### src/rtl/rapcla_pkg.sv
`default_nettype none
// ============================================================================
// Module : rapcla_pkg
// Brief  : Shared mode/state encodings and sizing helper for RAPCLA control.
// Rev    : 1.0
// ============================================================================
package rapcla_pkg;

  localparam logic [1:0] MODE_EXACT  = 2'd0;
  localparam logic [1:0] MODE_APPROX = 2'd1;
  localparam logic [1:0] MODE_ADAPT  = 2'd2;

  localparam logic [1:0] ST_IDLE  = 2'd0;
  localparam logic [1:0] ST_ISSUE = 2'd1;
  localparam logic [1:0] ST_CHECK = 2'd2;
  localparam logic [1:0] ST_HOLD  = 2'd3;

  function automatic int ng_of(input int size, input int groupsize);
    return size / groupsize;
  endfunction

endpackage
`default_nettype wire

### src/rtl/rapcla_accuracy_ctrl_if.sv
`default_nettype none
// ============================================================================
// Module : rapcla_accuracy_ctrl_if
// Brief  : Request/result valid-ready streams of the RAPCLA controller.
// Rev    : 1.0
// ============================================================================
interface rapcla_accuracy_ctrl_if #(
  parameter int SIZE = 16
);
  logic            in_valid;
  logic            in_ready;
  logic [SIZE-1:0] in_a;
  logic [SIZE-1:0] in_b;
  logic            in_cin;
  logic            out_valid;
  logic            out_ready;
  logic [SIZE-1:0] out_sum;
  logic            out_cout;
  logic            out_approx;

  modport master (
    output in_valid, in_a, in_b, in_cin, out_ready,
    input  in_ready, out_valid, out_sum, out_cout, out_approx
  );

  modport slave (
    input  in_valid, in_a, in_b, in_cin, out_ready,
    output in_ready, out_valid, out_sum, out_cout, out_approx
  );
endinterface
`default_nettype wire

### src/rtl/rapcla_abs_err.sv
`default_nettype none
// ============================================================================
// Module : rapcla_abs_err
// Brief  : Combinational absolute difference of two unsigned values.
// Rev    : 1.0
// ============================================================================
module rapcla_abs_err #(
  parameter int WIDTH = 17
) (
  input  wire logic [WIDTH-1:0] a,
  input  wire logic [WIDTH-1:0] b,
  output logic      [WIDTH-1:0] diff
);
  assign diff = (a >= b) ? (a - b) : (b - a);
endmodule
`default_nettype wire

### src/rtl/rapcla_accuracy_ctrl.sv
`default_nettype none
// ============================================================================
// Module : rapcla_accuracy_ctrl
// Brief  : Sequences add requests onto an external RAPCLA and adapts the
//          number of approximated groups from periodic exact re-runs.
// Rev    : 1.0
// ============================================================================
module rapcla_accuracy_ctrl
  import rapcla_pkg::*;
#(
  parameter int  SIZE         = 16,
  parameter int  GROUPSIZE    = 8,
  parameter int  CHECK_PERIOD = 16,
  localparam int NG           = ng_of(SIZE, GROUPSIZE),
  localparam int LW           = $clog2(NG + 1)
) (
  input  wire logic              clk,
  input  wire logic              rst_n,
  rapcla_accuracy_ctrl_if.slave  bus,
  input  wire logic [1:0]        cfg_mode,
  input  wire logic [SIZE:0]     cfg_err_thresh,
  output logic      [SIZE-1:0]   add_a,
  output logic      [SIZE-1:0]   add_b,
  output logic                   add_cin,
  output logic      [NG-1:0]     add_rcon,
  input  wire logic [SIZE-1:0]   add_sum,
  input  wire logic              add_cout,
  output logic      [LW-1:0]     level,
  output logic      [15:0]       err_count
);
  localparam int CW = $clog2(CHECK_PERIOD);

  logic [1:0]      r_state;
  logic [SIZE-1:0] r_a, r_b, r_sum;
  logic            r_cin, r_cout, r_approx;
  logic [1:0]      r_mode;
  logic [SIZE:0]   r_thresh;
  logic [CW-1:0]   r_cnt;
  logic [LW-1:0]   r_level;
  logic [15:0]     r_err_count;

  logic [NG-1:0]   w_lvl_mask;
  logic [NG-1:0]   w_mask;
  logic [SIZE:0]   w_err;
  logic            w_adapt;
  logic            w_cnt_last;

  // Low groups are approximated first: level L sets rcon bits [L-1:0].
  always_comb begin
    w_lvl_mask = '0;
    w_mask     = '0;
    for (int i = 0; i < NG; i++) begin
      w_lvl_mask[i] = (i < int'(r_level));
    end
    case (r_mode)
      MODE_APPROX: w_mask = '1;
      MODE_ADAPT:  w_mask = w_lvl_mask;
      default:     w_mask = '0;
    endcase
  end

  assign w_adapt    = (r_mode == MODE_ADAPT);
  assign w_cnt_last = (r_cnt == CW'(CHECK_PERIOD - 1));

  rapcla_abs_err #(.WIDTH(SIZE + 1)) u_abs_err (
    .a    ({r_cout, r_sum}),
    .b    ({add_cout, add_sum}),
    .diff (w_err)
  );

  assign add_a    = r_a;
  assign add_b    = r_b;
  assign add_cin  = r_cin;
  assign add_rcon = (r_state == ST_ISSUE) ? w_mask : '0;

  assign bus.in_ready   = (r_state == ST_IDLE);
  assign bus.out_valid  = (r_state == ST_HOLD);
  assign bus.out_sum    = r_sum;
  assign bus.out_cout   = r_cout;
  assign bus.out_approx = r_approx;
  assign level          = r_level;
  assign err_count      = r_err_count;

  always_ff @(posedge clk or negedge rst_n) begin
    if (!rst_n) begin
      r_state     <= ST_IDLE;
      r_a         <= '0;
      r_b         <= '0;
      r_cin       <= 1'b0;
      r_mode      <= MODE_EXACT;
      r_thresh    <= '0;
      r_sum       <= '0;
      r_cout      <= 1'b0;
      r_approx    <= 1'b0;
      r_cnt       <= '0;
      r_level     <= LW'(NG);
      r_err_count <= '0;
    end else begin
      case (r_state)
        ST_IDLE: begin
          if (bus.in_valid) begin
            r_a      <= bus.in_a;
            r_b      <= bus.in_b;
            r_cin    <= bus.in_cin;
            r_mode   <= cfg_mode;
            r_thresh <= cfg_err_thresh;
            r_state  <= ST_ISSUE;
          end
        end
        ST_ISSUE: begin
          r_sum    <= add_sum;
          r_cout   <= add_cout;
          r_approx <= |w_mask;
          if (w_adapt) begin
            r_cnt <= w_cnt_last ? '0 : r_cnt + CW'(1);
          end
          // With level 0 the mask is empty, so the period passes without a check.
          r_state <= (w_adapt && w_cnt_last && (|w_mask)) ? ST_CHECK : ST_HOLD;
        end
        ST_CHECK: begin
          r_sum    <= add_sum;
          r_cout   <= add_cout;
          r_approx <= 1'b0;
          if (w_err > r_thresh) begin
            if (r_level != '0) r_level <= r_level - LW'(1);
            if (r_err_count != 16'hFFFF) r_err_count <= r_err_count + 16'd1;
          end else if ((w_err == '0) && (r_level != LW'(NG))) begin
            r_level <= r_level + LW'(1);
          end
          r_state <= ST_HOLD;
        end
        ST_HOLD: begin
          if (bus.out_ready) r_state <= ST_IDLE;
        end
        default: r_state <= ST_IDLE;
      endcase
    end
  end
endmodule
`default_nettype wire

### src/flat_wrapper.sv
// flat-port wrapper written by rule: the top's interface ports become plain ports
module rapcla_accuracy_ctrl_flat import rapcla_pkg::*;
#(
  parameter int  SIZE         = 16,
  parameter int  GROUPSIZE    = 8,
  parameter int  CHECK_PERIOD = 16,
  localparam int NG           = ng_of(SIZE, GROUPSIZE),
  localparam int LW           = $clog2(NG + 1)
)
  (clk, rst_n, cfg_mode, cfg_err_thresh, add_a, add_b, add_cin, add_rcon, add_sum, add_cout, level, err_count, bus_in_valid, bus_in_a, bus_in_b, bus_in_cin, bus_out_ready, bus_in_ready, bus_out_valid, bus_out_sum, bus_out_cout, bus_out_approx);
  rapcla_accuracy_ctrl_if #(.SIZE(SIZE)) bus_i ();
  input  wire logic clk;
  input  wire logic rst_n;
  input  wire logic [1:0] cfg_mode;
  input  wire logic [SIZE:0] cfg_err_thresh;
  output logic      [SIZE-1:0] add_a;
  output logic      [SIZE-1:0] add_b;
  output logic add_cin;
  output logic      [NG-1:0] add_rcon;
  input  wire logic [SIZE-1:0] add_sum;
  input  wire logic add_cout;
  output logic      [LW-1:0] level;
  output logic      [15:0] err_count;
  input wire logic [$bits(bus_i.in_valid)-1:0] bus_in_valid;
  input wire logic [$bits(bus_i.in_a)-1:0] bus_in_a;
  input wire logic [$bits(bus_i.in_b)-1:0] bus_in_b;
  input wire logic [$bits(bus_i.in_cin)-1:0] bus_in_cin;
  input wire logic [$bits(bus_i.out_ready)-1:0] bus_out_ready;
  output wire logic [$bits(bus_i.in_ready)-1:0] bus_in_ready;
  output wire logic [$bits(bus_i.out_valid)-1:0] bus_out_valid;
  output wire logic [$bits(bus_i.out_sum)-1:0] bus_out_sum;
  output wire logic [$bits(bus_i.out_cout)-1:0] bus_out_cout;
  output wire logic [$bits(bus_i.out_approx)-1:0] bus_out_approx;
  assign bus_i.in_valid = bus_in_valid;
  assign bus_i.in_a = bus_in_a;
  assign bus_i.in_b = bus_in_b;
  assign bus_i.in_cin = bus_in_cin;
  assign bus_i.out_ready = bus_out_ready;
  assign bus_in_ready = bus_i.in_ready;
  assign bus_out_valid = bus_i.out_valid;
  assign bus_out_sum = bus_i.out_sum;
  assign bus_out_cout = bus_i.out_cout;
  assign bus_out_approx = bus_i.out_approx;
  rapcla_accuracy_ctrl #(.SIZE(SIZE), .GROUPSIZE(GROUPSIZE), .CHECK_PERIOD(CHECK_PERIOD)) u_core (.clk(clk), .rst_n(rst_n), .bus(bus_i), .cfg_mode(cfg_mode), .cfg_err_thresh(cfg_err_thresh), .add_a(add_a), .add_b(add_b), .add_cin(add_cin), .add_rcon(add_rcon), .add_sum(add_sum), .add_cout(add_cout), .level(level), .err_count(err_count));
endmodule
### config.mk
export PLATFORM = asap7
export DESIGN_NAME = rapcla_accuracy_ctrl_flat
export DESIGN_NICKNAME = d
export VERILOG_FILES = /design/src/rtl/rapcla_pkg.sv /design/src/rtl/rapcla_accuracy_ctrl_if.sv /design/src/rtl/rapcla_abs_err.sv /design/src/rtl/rapcla_accuracy_ctrl.sv /design/src/flat_wrapper.sv
export SDC_FILE = /design/constraint.sdc
export NUM_CORES = 1
export LEC_CHECK = 0
export BUFFER_PORTS_ARGS = -buffer_cell BUFx2_ASAP7_75t_R
export CAP_MARGIN = 20
export CORE_ASPECT_RATIO = 0.9
export CORE_MARGIN = 2
export CORE_UTILIZATION = 35
export CORNER = TC
export CTS_CLUSTER_DIAMETER = 5
export DETAILED_ROUTE_END_ITERATION = 16
export MAX_ROUTING_LAYER = M5
export SLEW_MARGIN = 25
export SYNTH_ARGS = -nofsm -noshare
export SYNTH_HDL_FRONTEND = slang
export SYNTH_HIERARCHICAL = 1
export SYNTH_MINIMUM_KEEP_SIZE = 0
export SYNTH_SLANG_ARGS = --single-unit
export TNS_END_PERCENT = 30
### constraint.sdc
# times in ps, capacitances in fF
create_clock -name clk -period 960 [get_ports clk]
set_input_delay 192 -clock clk [delete_from_list [all_inputs] [get_ports clk]]
set_output_delay 192 -clock clk [all_outputs]
set_load 2 [all_outputs]
==> implementation parameters, run 1 <==
Parameter                              Value

Status
  Outcome ... finished, final reports clean

Floorplan
  Die width ... 21.6 um
  Die Span Y ... 19.9 um
  Number of standard-cell rows in the floorplan ... 58
  Core ar. ... 275 sq um
  Full die area ... 429 sq um
  Effective utilization at floorplan ... 35.6%
  Number of ports placed on the die boundary ... 146

Route
  Remaining antenna violation count after routing ... 0
  Vias per Instance ... 6.74
  Initial DRT Pass Iterations ... 4
  Routed length per placed instance ... 2.13 um
  Residual DRC ... 0
  Final Routed Wirelength ... 2300 um
  Violation count after the first detailed-routing iteration ... 217
  Detailed-route via count ... 7272

Placement
  Gp weighted congestion ... 0.614
  Area after DPL ... 114 sq um
  Buffers added on ports ... 145
  Number of instances in the placed design ... 1063
  Half-perimeter wire length of the detailed placement result ... 1820 um

Setup path
  Kind of start point of the critical path ... input pin
  Crit-path cells ... BUFx2 -> XNOR2x2 -> NAND2x1 -> OR4x1 -> AO21x1 -> AO21x1 -> NAND2x2 -> OA21x2 -> XOR2x2 -> XOR2x2 -> AND5x1 -> AND5x1 -> OAI21x1 -> AOI211x1 -> AND3x2 -> XNOR2x1
  Capturing element type of the critical path ... register
  Slowest-stage cell, CP ... AOI211x1_ASAP7_75t_R
  CP delay by family, top ... simple AND/OR/NAND/NOR gates
  Peak per-stage delay on the critical path ... 82 ps
  Required time at the endpoint of the critical path ... 1006 ps
  Data arrival time of the critical path ... 840 ps
  Critical Setup Path Class ... input pin to register
  CP bufs+invs ... 1
  Top fanout value on the critical path ... 16

STA
  Worst hold slack ... 60.8 ps
  Setup repair after global routing missed its margin ... false
  Total count of max-transition violations in the final report ... 0
  Final hold vios ... 0
  Number of setup violations in the final report ... 0
  Slew margin rel. ... 34.7%
  Clock skew ... 6.22 ps
  Post-route setup TNS ... 0 ps
  Maximum frequency from static timing analysis ... 1260 MHz
  Worst slew pin tran ... 209 ps
  Post-route clock period utilization ... 82.8%
  Shortest clock period the worst path allows after layout ... 795 ps

Clock network
  Number of gates resized after cts ... 0
  Clock root buffer master ... BUFx4_ASAP7_75t_R
  Clock Latency Late Sink ... 68 ps
  Post-CTS setup buffer count ... 0
  Clk pin slew, worst setup/hold paths ... 29 ps
  TritonCTS clock tree ... done
  Clock tree buffer depth ... 2
  # hold bufs at CTS ... 0
  H-Tree Level Count ... 3
  Clock buffer count from CTS ... 9
  Number of sinks handled by clock tree synthesis ... 94

Flow run
  Number of max-cap violations ... 0

Global routing
  Largest net degree at the start of global routing ... 83
  Total global routing track utilization ... 8.23%
  Grt total ovfl ... 0
  Global-route wire length before repair ... 3460 um
  Via count of the first global-routing pass ... 6569

Final layout
  Proportion of layout cells with a drive suffix above 1 ... 35.4%
  Layout-stage area growth over the synthesis result ... 18.1%
  Filler Cells Inserted ... 1458
  Post-layout nets ... 1033
  Diode insertion count for antenna repair ... 0
  Number of cells in the finished layout apart from fillers ... 1079
  Final std cell area, no fill ... 116 sq um

Synth
  Cell variety after synth ... 47
  Cells after synthesis ... 734
  #FFs+latches synth ... 94
  Share of async-settable or async-resettable flops after synthesis ... 100%
  Most used flip-flop cell after synthesis ... DFFASRHQNx1_ASAP7_75t_R
  Area fraction of the dominant cell type after synthesis ... 36.4%
  Syn_area_per_cell ... 0.133 sq um
  Cell accounting for the most synthesized area ... DFFASRHQNx1_ASAP7_75t_R
  Leading post-synthesis cells by cell area ... DFFASRHQNx1_ASAP7_75t_R, AO21x1_ASAP7_75t_R, NOR2x1_ASAP7_75t_R, INVx1_ASAP7_75t_R, AND2x2_ASAP7_75t_R
  Sequential element share of the synthesized area ... 36.4%
  YS warnings ... 34
  Combined area of all synthesized cells ... 97.8 sq um

Min path
  Path type of the worst min-delay path ... register to register

Power and ir drop
  Power density normalized to cell area ... 8110 nW/um^2
  Static leakage ... 75.4 nW
  Highest ir drop seen on vdd ... 0.00212 V
[report_power, final]
part / leakage, nW / switching, mW / total, mW / internal (mW)
Sequential: 16.5 / 0.0426 / 0.233 / 0.190
Clock: 2.05 / 0.0432 / 0.0687 / 0.0255
Combinational: 56.9 / 0.316 / 0.635 / 0.319
Total: 75.4 / 0.402 / 0.937 / 0.535
[per-layer routing]
metal | GRT usage [%] | wire length [um]
M7 | - | 0
M3 | 11.7 | 1020
M6 | - | 0
M5 | 2.61 | 164
M2 | 14.7 | 956
M4 | 2.02 | 158
[path summary, 6_finish.rpt]
path                            slack [ps]                                 end  depth (start not counted)                               start
worst max-delay path                   165     u_core/err_count[2]$_DFFE_PN0P_                         16                          add_sum[6]
worst min-delay path                    61    u_core/err_count[15]$_DFFE_PN0P_                          1    u_core/err_count[15]$_DFFE_PN0P_
worst max register to register         206     u_core/err_count[2]$_DFFE_PN0P_                         16  u_core/bus.out_sum[13]$_DFFE_PN0P_
worst min register to register          61    u_core/err_count[15]$_DFFE_PN0P_                          1    u_core/err_count[15]$_DFFE_PN0P_
max in group asynchronous              619         u_core/level[1]$_DFFE_PN1P_                          2                               rst_n
min in group asynchronous              143  u_core/bus.out_sum[13]$_DFFE_PN0P_                          1                               rst_n
[stage by stage]
stage | power, mW | setup slack (ps) | utilization (%)
floorplan | 0.777 | 190 | -
global placement | 0.873 | 107 | 41.4
detailed placement | 0.875 | 97.2 | 41.4
CTS | 0.943 | 174 | 42.0
global route | 0.978 | 148 | 42.0
finish | 0.937 | 165 | 42.0
[flip-flops by register name, summed over array words and instances, names as in the netlist]
| signal | count |
|---|---|
| u_core/bus.out_sum | 16 |
| u_core/r_thresh | 17 |
| u_core/r_mode | 2 |
| u_core/err_count | 16 |
| u_core/r_state | 2 |
| u_core/add_cin | 1 |
| u_core/add_a | 16 |
| u_core/r_cnt | 4 |
| u_core/level | 2 |
| u_core/add_b | 16 |
| u_core/bus.out_cout | 1 |
| u_core/bus.out_approx | 1 |
[cell families after synthesis]
kind of cell	after synthesis	share of synthesized area, %
flops	94	36.4
other cells	1	0.0447
xor+xnor	51	8.52
buf+inv	135	7.38
fa+ha+maj	30	4.17
simple gates	232	21.8
compound gates	191	21.6
[layout make-up]
class	instances	area [sq um]	share of cell area, %
Tie cell	94	4.11	3.56
Clock inverter	5	0.700	0.606
Sequential cell	94	35.6	30.8
Timing Repair Buffer	148	10.9	9.44
Clock buffer	11	1.20	1.03
Multi-Input combinational cell	504	54.9	47.5
Tap cell	116	3.38	2.93
Inverter	107	4.68	4.05
[worst register-to-register path: cells and delay by family (launching register included)]
kind                   cells  stage delay (ps)
flip-flops                 1               60
AO/OA/AOI/OAI              4              179
buffers and inverters      1               46
XOR/XNOR                   4              142
AND/OR/NAND/NOR            7              309
[cells in the mapped netlist, drive strengths merged (2+ instances only)]
cell,n
AND5,5
FA,2
OA21,20
AOI211,8
OR4,6
AOI22,3
AO31,4
AOI21,11
BUF,28
AND4,5
NAND2,30
AOI221,3
OAI21,10
AND3,38
NOR2,67
OR2,18
AO22,5
OR5,7
OA211,11
INV,107
XNOR2,27
AO21,99
DFFASRHQN,94
XOR2,24
AND2,45
MAJ,28
OR3,9
AO221,11
[layout by cell type (no fill, tap or decap), types with 2 or more instances in the layout]
master	netlist	routed
MAJx2_ASAP7_75t_R	28	28
FAx1_ASAP7_75t_R	2	2
BUFx2_ASAP7_75t_R	20	145
XNOR2x2_ASAP7_75t_R	20	20
BUFx3_ASAP7_75t_R	0	3
AND4x1_ASAP7_75t_R	5	5
AOI22x1_ASAP7_75t_R	3	3
OA21x2_ASAP7_75t_R	20	20
DFFASRHQNx1_ASAP7_75t_R	94	94
OA211x2_ASAP7_75t_R	11	11
OR4x1_ASAP7_75t_R	6	6
AO31x2_ASAP7_75t_R	4	4
AOI21x1_ASAP7_75t_R	11	11
OAI21x1_ASAP7_75t_R	10	10
INVx1_ASAP7_75t_R	107	107
AO22x1_ASAP7_75t_R	5	5
AND3x1_ASAP7_75t_R	36	36
AO21x1_ASAP7_75t_R	99	99
NOR2x1_ASAP7_75t_R	67	67
TIEHIx1_ASAP7_75t_R	1	94
AND2x2_ASAP7_75t_R	43	43
AND2x4_ASAP7_75t_R	2	2
OR5x1_ASAP7_75t_R	7	7
AO221x1_ASAP7_75t_R	8	8
XOR2x2_ASAP7_75t_R	20	20
BUFx4_ASAP7_75t_R	0	9
AOI211x1_ASAP7_75t_R	8	8
AND3x2_ASAP7_75t_R	2	2
XNOR2x1_ASAP7_75t_R	7	7
NAND2x1_ASAP7_75t_R	29	29
AND5x1_ASAP7_75t_R	4	4
OR3x1_ASAP7_75t_R	9	9
AO221x2_ASAP7_75t_R	3	3
OR2x2_ASAP7_75t_R	17	17
AOI221x1_ASAP7_75t_R	3	3
XOR2x1_ASAP7_75t_R	4	4
No activity file was read; power rests on OpenSTA's default activity.
==> run 2, diff against run 1 <==
--- a/config.mk
+++ b/config.mk
@@ -5,6 +5,7 @@
 export SDC_FILE = /design/constraint.sdc
 export NUM_CORES = 1
 export LEC_CHECK = 0
+export ABC_AREA = 1
 export BUFFER_PORTS_ARGS = -buffer_cell BUFx2_ASAP7_75t_R
 export CAP_MARGIN = 20
 export CORE_ASPECT_RATIO = 0.9
==> constraint.sdc (replaced) <==
# times in ps, capacitances in fF
create_clock -name clk -period 650 [get_ports clk]
set_input_delay 130 -clock clk [delete_from_list [all_inputs] [get_ports clk]]
set_output_delay 130 -clock clk [all_outputs]
set_load 2 [all_outputs]
==> run 2 against run 1 <==
Against the previous run: global-route usage increased by 0.36 points; sequential power increased by 42%; largest cell class unchanged; via count increased by 22%; hold slack got worse by 7.1 ps; routed wire length increased by 22%; synthesized area increased by 26%.
==> implementation parameters, run 2 <==
Parameter                              Value

Route
  Violation count after the first detailed-routing iteration ... 118
  Detailed-route via count ... 8848
  Residual DRC ... 0
  Final Routed Wirelength ... 2820 um
  Initial DRT Pass Iterations ... 4
  Remaining antenna violation count after routing ... 0
  Vias per Instance ... 6.38
  Routed length per placed instance ... 2.03 um

Status
  Outcome ... finished, final reports clean

STA
  Worst hold slack ... 53.6 ps
  Total count of max-transition violations in the final report ... 0
  Setup repair after global routing missed its margin ... false
  Clock skew ... 6.43 ps
  Post-route clock period utilization ... 92.7%
  Worst slew pin tran ... 163 ps
  Slew margin rel. ... 49.0%
  Shortest clock period the worst path allows after layout ... 603 ps
  Post-route setup TNS ... 0 ps
  Final hold vios ... 0
  Maximum frequency from static timing analysis ... 1660 MHz
  Number of setup violations in the final report ... 0

Clock network
  H-Tree Level Count ... 3
  # hold bufs at CTS ... 0
  Clock tree buffer depth ... 2
  Clk pin slew, worst setup/hold paths ... 37 ps
  Clock root buffer master ... BUFx4_ASAP7_75t_R
  Post-CTS setup buffer count ... 0
  TritonCTS clock tree ... done
  Clock buffer count from CTS ... 9
  Number of gates resized after cts ... 0
  Clock Latency Late Sink ... 73 ps
  Number of sinks handled by clock tree synthesis ... 94

Floorplan
  Core ar. ... 346 sq um
  Full die area ... 520 sq um
  Number of standard-cell rows in the floorplan ... 65
  Die Span Y ... 21.8 um
  Effective utilization at floorplan ... 35.7%
  Number of ports placed on the die boundary ... 146
  Die width ... 23.8 um

Synth
  Cells after synthesis ... 981
  Cell variety after synth ... 34
  Most used flip-flop cell after synthesis ... DFFASRHQNx1_ASAP7_75t_R
  YS warnings ... 34
  Area fraction of the dominant cell type after synthesis ... 28.8%
  Combined area of all synthesized cells ... 124 sq um
  Syn_area_per_cell ... 0.126 sq um
  Most instantiated library cell after synthesis ... INVx1_ASAP7_75t_R
  Leading post-synthesis cells by cell area ... DFFASRHQNx1_ASAP7_75t_R, NOR2x1_ASAP7_75t_R, OAI21x1_ASAP7_75t_R, XOR2x2_ASAP7_75t_R, NAND2x1_ASAP7_75t_R
  Cell accounting for the most synthesized area ... DFFASRHQNx1_ASAP7_75t_R
  Sequential element share of the synthesized area ... 28.8%
  Post-synth top cells ... INVx1_ASAP7_75t_R, NOR2x1_ASAP7_75t_R, DFFASRHQNx1_ASAP7_75t_R, NAND2x1_ASAP7_75t_R, OAI21x1_ASAP7_75t_R
  #FFs+latches synth ... 94
  Share of async-settable or async-resettable flops after synthesis ... 100%

Final layout
  Most common library cell in the layout ignoring fill and taps ... INVx1_ASAP7_75t_R
  Final std cell area, no fill ... 147 sq um
  Layout-stage area growth over the synthesis result ... 18.6%
  Biggest register ... u_core/r_thresh
  Most frequent cells in the layout ... INVx1_ASAP7_75t_R, BUFx2_ASAP7_75t_R, NOR2x1_ASAP7_75t_R
  Number of flip-flops in the largest register ... 17
  Proportion of layout cells with a drive suffix above 1 ... 30.9%
  Diode insertion count for antenna repair ... 0
  Post-layout nets ... 1326

Power and ir drop
  Int Power ... 0.896 mW
  Overall power ... 1.88 mW
  Power density normalized to cell area ... 12800 nW/um^2
  Switching share of total power ... 52.3%
  Static leakage ... 99.1 nW
  Part of the power in registers ... 17.6%
  Highest ir drop seen on vdd ... 0.00373 V
  Portion of total power attributed to the clock network ... 5.9%
  Switching component of the power ... 0.981 mW
  Power share of the combinational group ... 76.5%

Placement
  Half-perimeter wire length of the detailed placement result ... 2320 um
  Gp weighted congestion ... 0.636
  Buffers added on ports ... 145
  Area after DPL ... 144 sq um

Flow run
  Number of max-cap violations ... 0

Setup path
  Capturing element type of the critical path ... register
  Register-to-register setup slack ... 47 ps
  Reg-to-Reg Start ... u_core/bus.out_sum[15]$_DFFE_PN0P_
  Critical Setup Path Class ... register to register
  Endpoint of the lowest-slack register-to-register path ... u_core/err_count[9]$_DFFE_PN0P_
  Critical path launch point ... u_core/bus.out_sum[15]$_DFFE_PN0P_
  Required time at the endpoint of the critical path ... 704 ps
  Count of cells along the worst register-to-register path ... 20
  Data arrival time of the critical path ... 657 ps
  Top fanout value on the critical path ... 12
  Kind of start point of the critical path ... register

Global routing
  Total global routing track utilization ... 8.59%
  Grt total ovfl ... 0
  Largest net degree at the start of global routing ... 89
  Via count of the first global-routing pass ... 8198
  Global-route wire length before repair ... 4350 um

Min path
  Path type of the worst min-delay path ... input pin to async pin
==> run 2: changes by cell type in the layout (fill, tap and decap cells not counted), sizes merged, moves of 36 or more <==
cell   change
AOI21     +58
BUF       +36
INV       +68
NAND2    +104
NOR2      +74
OAI21     +73
==> run 2: worst max-delay path, stage by stage, from the launching register on <==
cell	delay, ps
DFFASRHQNx1_ASAP7_75t_R	61
INVx1_ASAP7_75t_R	30
XNOR2x2_ASAP7_75t_R	53
NAND2x1_ASAP7_75t_R	31
NOR2x2_ASAP7_75t_R	24
AND2x4_ASAP7_75t_R	29
AOI21x1_ASAP7_75t_R	18
NAND2x2_ASAP7_75t_R	25
BUFx3_ASAP7_75t_R	34
OAI21x1_ASAP7_75t_R	12
NAND2x1_ASAP7_75t_R	21
XOR2x2_ASAP7_75t_R	35
NAND2x2_ASAP7_75t_R	14
NOR2x1_ASAP7_75t_R	18
NAND2x2_ASAP7_75t_R	19
NOR3x1_ASAP7_75t_R	20
INVx1_ASAP7_75t_R	16
OAI21x1_ASAP7_75t_R	24
NOR2x2_ASAP7_75t_R	47
NAND3x1_ASAP7_75t_R	24
NAND2x2_ASAP7_75t_R	17
==> run 2: power groups by stage <==
stage	logic, mW	clock network [mW]	registers, mW
after floorplan	1.23	0	0.328
after global placement	1.44	0	0.337
after detailed placement	1.44	0	0.337
after CTS	1.45	0.114	0.332
after global routing	1.51	0.120	0.337
final	1.44	0.111	0.331
==> run 2: worst max-delay path by stage <==
stage	endpoint	slack, ps
finish	u_core/err_count[9]$_DFFE_PN0P_	47
global route	u_core/err_count[9]$_DFFE_PN0P_	18
CTS	u_core/err_count[12]$_DFFE_PN0P_	49
detailed placement	u_core/err_count[12]$_DFFE_PN0P_	-15
global placement	u_core/err_count[5]$_DFFE_PN0P_	-13
floorplan	u_core/err_count[5]$_DFFE_PN0P_	37
==> run 2: final cells by class <==
class	count	area (sq um)
Clock buffer	9	0.919
Clock inverter	7	1.50
Fill cell	1828	199
Inverter	175	7.87
Multi-Input combinational cell	691	77.9
Sequential cell	94	35.6
Tap cell	130	3.79
Tie cell	94	4.11
Timing Repair Buffer	186	14.9
==> run 2: metrics by stage <==
stage | instances | worst slack (ps) | utilization, %
after global placement | 1368 | -12.9 | 41.5
after CTS | 1384 | 48.7 | 42.2
after floorplan | 1074 | 37.2 | -
after global routing | 1386 | 18.0 | 42.4
after detailed placement | 1368 | -15.4 | 41.5
final | 1386 | 47.3 | 42.4
==> run 2: kinds of logic (layout without fill, tap and decap cells) <==
family	Yosys count	in the layout	share of synthesized area, %
adders and majority gates	4	4	0.542
and+or+nand+nor	355	355	29.9
other	1	94	0.0354
buffers and inverters	195	377	8.12
AOI/OAI and AO/OA	251	251	22.0
xor gates and xnor gates	81	81	10.5
DFF	94	94	28.8
==> run 2: per-layer routing <==
layer  share of wire [%]  wire (um)  up-vias  global-route usage (%)
M1                     -          -     3507                       -
M2                    40       1130     4844                    14.6
M3                    45       1280      362                    12.3
M4                   8.5        239      135                    2.98
M5                   5.9        167        0                    2.52
M6                     0          0        0                       -
M7                     0          0        -                       -
